## src/rtl/dmem_arbiter_pkg.sv

```systemverilog
// dmem_arbiter_pkg: shared widths, MMIO base and arbiter FSM encodings
package dmem_arbiter_pkg;
  localparam int DMEM_DBITS = 32;
  localparam int DMEM_STARVE_LIMIT = 4;
  localparam logic [31:0] DMEM_MMIO_BASE = 32'hF000_0000;
  typedef enum logic [1:0] {IDLE = 2'd0, WAIT = 2'd1, ACK = 2'd2} arb_state_t;
endpackage

```

## src/rtl/dmem_starve_ctr.sv

```systemverilog
// dmem_starve_ctr: saturating count of denied secondary cycles
module dmem_starve_ctr #(
  parameter int LIMIT = 4
) (
  input  logic clk,
  input  logic reset,
  input  logic inc,
  input  logic clr,
  output logic at_limit
);
  logic [3:0] cnt;
  assign at_limit = cnt == 4'(LIMIT);
  always_ff @(posedge clk)
    if (reset || clr) cnt <= '0;
    else if (inc && !at_limit) cnt <= cnt + 4'd1;
endmodule

```

## src/rtl/dmem_arbiter.sv

```systemverilog
// dmem_arbiter: CPU/secondary data-memory arbiter; DMEM_ARB_MMIO_PROTECT_EN blocks secondary MMIO access
module dmem_arbiter
  import dmem_arbiter_pkg::*;
#(
  parameter int DBITS = DMEM_DBITS,
  parameter int STARVE_LIMIT = DMEM_STARVE_LIMIT,
  parameter logic [DBITS-1:0] MMIO_BASE = DMEM_MMIO_BASE
) (
  input  logic             clk,
  input  logic             reset,
  input  logic             cpu_req,
  input  logic             cpu_wr,
  input  logic [DBITS-1:0] cpu_addr,
  input  logic [DBITS-1:0] cpu_wdata,
  output logic [DBITS-1:0] cpu_rdata,
  output logic             cpu_stall,
  input  logic             sec_req,
  input  logic             sec_wr,
  input  logic [DBITS-1:0] sec_addr,
  input  logic [DBITS-1:0] sec_wdata,
  output logic             sec_ack,
  output logic [DBITS-1:0] sec_rdata,
  output logic             mem_en_write,
  output logic [DBITS-3:0] mem_addr,
  output logic [DBITS-1:0] mem_data_in,
  input  logic [DBITS-1:0] mem_data_out
);
`ifdef DMEM_ARB_MMIO_PROTECT_EN
  localparam bit PROTECT = 1'b1;
`else
  localparam bit PROTECT = 1'b0;
`endif
  arb_state_t state;
  logic at_limit, sec_gnt, cpu_gnt, blocked, unused_bits;
  // sec_req is part of the grant so a request withdrawn in WAIT never touches memory
  assign sec_gnt = state == WAIT && sec_req && (!cpu_req || at_limit);
  assign cpu_gnt = cpu_req && !sec_gnt;
  assign blocked = PROTECT && sec_addr >= MMIO_BASE;
  assign cpu_stall = cpu_req && sec_gnt;
  assign cpu_rdata = cpu_gnt ? mem_data_out : '0;
  assign mem_en_write = sec_gnt ? sec_wr && !blocked : cpu_gnt && cpu_wr;
  assign mem_addr = sec_gnt ? sec_addr[DBITS-1:2] : cpu_addr[DBITS-1:2];
  assign mem_data_in = sec_gnt ? sec_wdata : cpu_wdata;
  assign sec_ack = state == ACK;
  assign unused_bits = ^{cpu_addr[1:0], sec_addr[1:0]};
  dmem_starve_ctr #(.LIMIT(STARVE_LIMIT)) u_starve (
    .clk(clk),
    .reset(reset),
    .inc(state == WAIT && sec_req && !sec_gnt),
    .clr(state != WAIT || !sec_req || sec_gnt),
    .at_limit(at_limit)
  );
  always_ff @(posedge clk)
    if (reset) begin
      state <= IDLE;
      sec_rdata <= '0;
    end else begin
      if (sec_gnt) sec_rdata <= sec_wr || blocked ? '0 : mem_data_out;
      case (state)
        IDLE: state <= sec_req ? WAIT : IDLE;
        WAIT: state <= sec_gnt ? ACK : sec_req ? WAIT : IDLE;
        ACK: state <= sec_req ? WAIT : IDLE;
        default: state <= IDLE;
      endcase
    end
endmodule

```

## config.mk

```make
export PLATFORM = ihp-sg13g2
export DESIGN_NAME = dmem_arbiter
export DESIGN_NICKNAME = d
export VERILOG_FILES = /design/src/rtl/dmem_arbiter_pkg.sv /design/src/rtl/dmem_starve_ctr.sv /design/src/rtl/dmem_arbiter.sv
export SDC_FILE = /design/constraint.sdc
export NUM_CORES = 1
export LEC_CHECK = 0
export BUFFER_PORTS_ARGS = -buffer_cell sg13g2_buf_4
export CORE_MARGIN = 24
export CORE_UTILIZATION = 36
export DETAILED_ROUTE_END_ITERATION = 7
export PLACE_DENSITY = 0.82
export SYNTH_ARGS = -nofsm -noshare
export SYNTH_HDL_FRONTEND = slang
export SYNTH_HIERARCHICAL = 1
export SYNTH_SLANG_ARGS = --single-unit
```

## constraint.sdc

```tcl
create_clock -name clk -period 1.1 [get_ports clk]
set_input_delay 0.055 -clock clk [delete_from_list [all_inputs] [get_ports clk]]
set_output_delay 0.055 -clock clk [all_outputs]
set_load 0.1 [all_outputs]
```

==> results of run 1 <==
## final cells by class
| cell class | count | area share (%) |
|---|---|---|
| Clock buffer | 9 | 1.035 |
| Multi-Input combinational cell | 217 | 24.14 |
| Clock inverter | 2 | 0.08626 |
| Tie cell | 38 | 2.185 |
| Inverter | 35 | 1.639 |
| Sequential cell | 38 | 14.81 |
| Timing Repair Buffer | 386 | 56.11 |
## metrics by stage
stage | hold slack [ns] | utilization [%] | cell area (µm²)
global route | 0.1234 | 93.87 | 12620
global placement | 0.2065 | 75.09 | 10100
finish | 0.1302 | 93.87 | 12620
detailed placement | 0.2103 | 75.09 | 10100
floorplan | 0.1113 | - | 5499
CTS | 0.1052 | 91.20 | 12260
## per-layer routing
layer   routed length, µm  global-route usage (%)  vias up
Metal1                  -                       -     1922
Metal2              18950                   40.58     2496
Metal3              12140                   17.37      428
Metal4               3948                  0.9858        8
Metal5                 37                       0        -
## layout by cell type, fill, tap and decap left out, drive strengths merged, types with 3 or more instances in the layout
master	instances
tiehi	38
nor2	33
mux2	64
or4	31
a21oi	33
buf	393
dfrbpq	38
and2	4
o21ai	32
nor2b	3
inv	37
nor3	4
## logic make-up after synthesis
family | after synthesis | share of synthesized area [%]
and+or+nand+nor | 84 | 17.55
buffers and inverters | 68 | 10.15
AOI/OAI and AO/OA | 65 | 11.57
muxes | 64 | 22.78
DFF | 38 | 36.53
xor gates and xnor gates | 4 | 1.139
other | 2 | 0.2848
## repair_timing
action                                  CTS  global route
gates resized for setup                 233            33
hold buffers                              2             0
endpoints found under the setup margin  130           132
setup buffers                            19             7
pin swaps                                46            12
endpoints found under the hold margin     3             0
## worst max-delay path by stage
stage                                from         endpoint  slack, ns  depth (start not counted)
after floorplan                  state[1]    cpu_rdata[10]      -0.20                          6
final                            state[1]    cpu_rdata[21]      -0.48                          8
after global placement    u_starve/cnt[2]     mem_addr[10]      -0.15                          8
after CTS                 u_starve/cnt[3]  mem_data_in[21]      -0.28                          8
after global routing      u_starve/cnt[3]     mem_addr[27]      -0.57                          8
after detailed placement  u_starve/cnt[2]     mem_addr[10]      -0.21                          8
## critical path, delay by kind of cell, from the launching register on
kind	cells	cell delay, ns
flops	1	0.20
compound gates	1	0.20
buf+inv	5	0.63
simple gates	2	0.27
## flip-flops by register name (all words and copies together), names as in the netlist
signal,flops
sec_rdata,32
state,2
u_starve/cnt,4
## power groups by stage
stage,registers [µW],clock network (µW),logic [µW]
2_1_floorplan,1950,0,981
3_3_place_gp,1910,0,1700
3_5_place_dp,1910,0,1710
4_1_cts,1890,637,2110
5_1_grt,1890,736,2320
6_report,1890,697,2270
==> summary.txt, run 1 <==
Crit-path cells - nand3b_1 -> buf_4 -> o21ai_1 -> buf_2 -> buf_8 -> buf_16 -> nor2_2 -> buf_8
Final ANT Viol Nets - 0
Critical path class - flip-flop to output port
Dominant cells by area after synthesis - dfrbpq_1 37%, mux2_1 23%, or4_1 8.8%
Sink of the worst hold path - sec_rdata[4]
Syn Inst Count - 325
I/O pins - 295
Clk sinks - 38
Die height - 167.0 µm
Pwr/cell area - 384.8 mW/mm²
Main synth FF type - dfrbpq_1
TritonCTS Buffers - 9
Worst EP required - 1.04 ns
Total Routing Usage GR - 14.02%
Max-slew headroom - 88.60%
DR vias - 4854
Die Width - 167.0 µm
Ant. Diodes - 0
Bufs on Longest Clock Path - 2
FF+latch area - 0.001869 mm²
Failing checks - negative setup slack
Overall Power - 4857 µW
Worst Max-Slew Pin Slew - 0.2859 ns
First-pass GRT wire length - 41390 µm
Slowest CP cell - nand3b_1
Mean post-synth cell area - 15.68 µm²
Final Skew - 0.006129 ns
Well Taps - 0
Post-synthesis cell area - 0.005097 mm²
CP Launch Type - flip-flop
CTS root buf - buf_4
Rows - 30
Post-Route WL - 35070 µm
Comb power frac - 46.8%
Synth top cells by count - 64 x mux2_1, 38 x dfrbpq_1, 35 x inv_1, 33 x a21oi_1, 33 x nor2_1
Vias/cell - 6.695
Pint - 3217 µW
Vias in the first global route - 4320
Worst Setup End Kind - output port
Max-fanout violation count - 0
Post-DP HPWL - 20620 µm
Status - finished with violations
Top cell by count, worst path - buf_8
Area of the core region - 0.01344 mm²
Clock power frac - 14.4%
#FFs+latches synth - 38
Synth unique cells - 25
Die ar. - 0.02788 mm²
H-tree level count - 3
Final min period - 1.582 ns
RR Endpoint - u_starve/cnt[2]
DRC Markers - 0
Largest net degree at the start of global routing - 9
Share of cells above drive strength 1 - 65.93%
Switch share - 33.77%
Fin. Hold Viols - 0
Gr ovfl total - 0
Clock Latency Late Sink - 0.23 ns
Leakage - 0.2721 µW
CTS tree - built
Sequential group share of total power - 38.9%
Hold Crit Class - input port to flip-flop
Max-slew violations - 0
Worst setup margin - -0.4825 ns
Nets - 891
CP peak stage delay - 0.23 ns
Critical path fanouts, max - 8
RSZ-0062 raised after global routing - true
Yosys top cell area share - 36.53%
Most instantiated library cell after synthesis - mux2_1
Hold Path Stages - 4
FILL cells - 258
Clk pin slew, worst setup/hold paths - 0.05 ns
Inst Count DP - 690
Period utilisation layout - 143.9%
DR pass1 iterations - 5
Area Overhead vs Synth - 147.6%
Ys Warns - 4
DR iter-0 viols - 735
Pre-CTS setup slack - -0.2065 ns
Worst r2r src - state[1]
DR WL/cell - 48.38 µm
Max-cap viol count - 0
Start point of the worst hold path - mem_data_out[4]
Initial antenna violation count - 0
I/O Buffers - 290
Final Non-Filler Cells - 725
Arr. time, crit path - 1.53 ns
Final setup viols - 134
Multi-input logic area - 0.003046 mm²
Yosys top cell by area - dfrbpq_1
Net Sw Power - 1640 µW
Flop-to-flop setup slack - -0.37 ns
R2R depth - 9
Peak supply drop - 14.10 mV
Final Wtd Congestion - 0.6498
Setup TNS - -49.21 ns
Max Freq - 0.6319 GHz
Starting density of the core - 37.91%
Sequential fraction of the synthesis area - 36.53%
Power figures use the tool's default switching activity.
==> inputs of run 2 (changes only) <==
CELL_PAD_IN_SITES_DETAIL_PLACEMENT = 0   (was not set)
CELL_PAD_IN_SITES_GLOBAL_PLACEMENT = 2   (was not set)
CORE_UTILIZATION = 19   (was 36)
==> summary.txt, run 2 (same netlist as run 1, synthesis figures left out) <==
Slowest CP cell - mux2_2 (was nand3b_1)
CP Launch Type - flip-flop (unchanged)
Failing checks - negative setup slack (unchanged)
Area of the core region - 0.02599 mm² (was 0.01344 mm²)
Final Skew - 0.005516 ns (was 0.006129 ns)
Max-slew headroom - 92.21% (was 88.60%)
TritonCTS Buffers - 9 (unchanged)
Max-cap viol count - 0 (unchanged)
DR WL/cell - 36.45 µm (was 48.38 µm)
Vias in the first global route - 3981 (was 4320)
I/O Buffers - 290 (unchanged)
Ant. Diodes - 0 (unchanged)
Max-fanout violation count - 0 (unchanged)
Pwr/cell area - 402.4 mW/mm² (was 384.8 mW/mm²)
DR iter-0 viols - 162 (was 735)
Hold Crit Class - input port to flip-flop (unchanged)
Period utilisation layout - 122.1% (was 143.9%)
Switch share - 30.50% (was 33.77%)
Most common cell after layout, fill and taps aside - buf_4 (unchanged)
First-pass GRT wire length - 35830 µm (was 41390 µm)
Bufs on Longest Clock Path - 2 (unchanged)
DR vias - 3753 (was 4854)
Max Freq - 0.7448 GHz (was 0.6319 GHz)
Worst setup margin - -0.2427 ns (was -0.4825 ns)
Final Non-Filler Cells - 718 (was 725)
Leakage - 1.007 µW (was 0.2721 µW)
Top cell by count, worst path - buf_16 (was buf_8)
Share of cells above drive strength 1 - 65.32% (was 65.93%)
Largest register FFs - 32 (unchanged)
Starting density of the core - 19.61% (was 37.91%)
FILL cells - 1503 (was 258)
Final core utilization - 48.33% (was 93.87%)
Pint - 3511 µW (was 3217 µW)
Largest registers - sec_rdata (32), u_starve/cnt (4), state (2) (unchanged)
Critical path class - flip-flop to output port (unchanged)
Arr. time, crit path - 1.29 ns (was 1.53 ns)
Crit-path cells - inv_2 -> nor4_2 -> nor2b_2 -> nor2_2 -> buf_8 -> buf_16 -> buf_16 -> mux2_2 -> buf_16 (was nand3b_1 -> buf_4 -> o21ai_1 -> buf_2 -> buf_8 -> buf_16 -> nor2_2 -> buf_8)
CP peak stage delay - 0.20 ns (was 0.23 ns)
Final setup viols - 103 (was 134)
Clk pin slew, worst setup/hold paths - 0.03 ns (was 0.05 ns)
Post-Route WL - 26170 µm (was 35070 µm)
Comb power frac - 42.8% (was 46.8%)
Total Routing Usage GR - 7.473% (was 14.02%)
Net Sw Power - 1541 µW (was 1640 µW)
Max-slew violations - 0 (unchanged)
Flop-to-flop setup slack - -0.03 ns (was -0.37 ns)
Fin. Hold Viols - 0 (unchanged)
Final min period - 1.343 ns (was 1.582 ns)
RSZ-0062 raised after global routing - true (unchanged)
DR pass1 iterations - 4 (was 5)
DRC Markers - 0 (unchanged)
Status - finished with violations (unchanged)
Final ANT Viol Nets - 0 (unchanged)
Clock power frac - 19.7% (was 14.4%)
Most frequent cells in the layout - 205 x buf_4, 107 x buf_8, 63 x mux2_2 (was 207 x buf_4, 109 x buf_8, 63 x mux2_2)
H-tree level count - 3 (unchanged)
Vias/cell - 5.227 (was 6.695)
Peak supply drop - 6.872 mV (was 14.10 mV)
CTS root buf - buf_8 (was buf_4)
Post-DP HPWL - 22350 µm (was 20620 µm)
I/O pins - 295 (unchanged)
Die ar. - 0.04485 mm² (was 0.02788 mm²)
Clock Latency Late Sink - 0.18 ns (was 0.23 ns)
Sequential group share of total power - 37.6% (was 38.9%)
Critical path fanouts, max - 8 (unchanged)
Area Overhead vs Synth - 146.4% (was 147.6%)
Clk sinks - 38 (unchanged)
CTS tree - built (unchanged)
Worst EP required - 1.04 ns (about the same)
Worst hold margin - 0.04531 ns (was 0.1302 ns)
Final Wtd Congestion - 0.6273 (was 0.6498)
Initial antenna violation count - 0 (unchanged)
Worst Max-Slew Pin Slew - 0.1952 ns (was 0.2859 ns)
Largest net degree at the start of global routing - 9 (unchanged)
Die Width - 211.8 µm (was 167.0 µm)
Inst Count DP - 694 (was 690)
Rows - 42 (was 30)
Nets - 884 (was 891)
Gr ovfl total - 0 (unchanged)
Well Taps - 0 (unchanged)
Die height - 211.8 µm (was 167.0 µm)
Largest Register - sec_rdata (unchanged)
Worst Setup End Kind - output port (unchanged)
==> run 2: worst paths after layout <==
kind,startpoint,cells after the start,to
worst max-delay path,u_starve/cnt[2],9,mem_addr[29]
worst min-delay path,sec_req,3,state[0]
worst max register to register,u_starve/cnt[2],9,sec_rdata[10]
worst min register to register,sec_rdata[7],2,sec_rdata[7]
==> run 2: routing by layer <==
layer | GRT usage (%) | wire length (µm)
Metal2 | 21.38 | 16610
Metal3 | 9.743 | 9267
Metal4 | 0.07797 | 294
Metal5 | 0 | 0
==> run 2: layout make-up <==
| cell class | instances | area, µm² | share of cell area [%] |
|---|---|---|---|
| clock inverter | 2 | 10.89 | 0.08668 |
| timing repair buffer | 379 | 7000 | 55.74 |
| sequential | 38 | 1869 | 14.88 |
| tie | 38 | 275.8 | 2.196 |
| inverter | 35 | 199.6 | 1.589 |
| multi-input combinational | 217 | 2992 | 23.82 |
| clock buffer | 9 | 212.3 | 1.690 |
==> run 2: power groups by stage <==
| stage | registers (µW) | clock network (µW) | logic [µW] |
|---|---|---|---|
| after floorplan | 1950 | 0 | 981 |
| after global placement | 1910 | 0 | 1720 |
| after detailed placement | 1910 | 0 | 1730 |
| after CTS | 1900 | 1030 | 2090 |
| after global routing | 1900 | 1090 | 2240 |
| final | 1900 | 994 | 2160 |
==> run 2: metrics by stage <==
step                      worst slack, ns  instance area (µm²)  power (µW)  TNS [ns]
after floorplan                   -0.2050                 5499        2936    -10.10
after global placement            -0.1474                10100        3637    -12.25
after detailed placement          -0.4213                10110        3647    -23.45
after CTS                         -0.2688                12020        5019    -24.63
after global routing              -0.3540                12560        5226    -32.90
final                             -0.2427                12560        5053    -20.02
==> run 2: worst max-delay path, delay by kind of cell (launching register included) <==
kind                   cells  cell delay, ns
buffers and inverters      5            0.41
and+or+nand+nor            3            0.31
DFF                        1            0.19
muxes                      1            0.20
==> run 2: what timing repair did <==
action / in CTS / in global routing
gates resized for setup: 178 / 64
endpoints found under the hold margin: 0 / 0
pin swaps: 4 / 20
setup buffers: 6 / 10
endpoints found under the setup margin: 129 / 133
hold buffers: 0 / 0
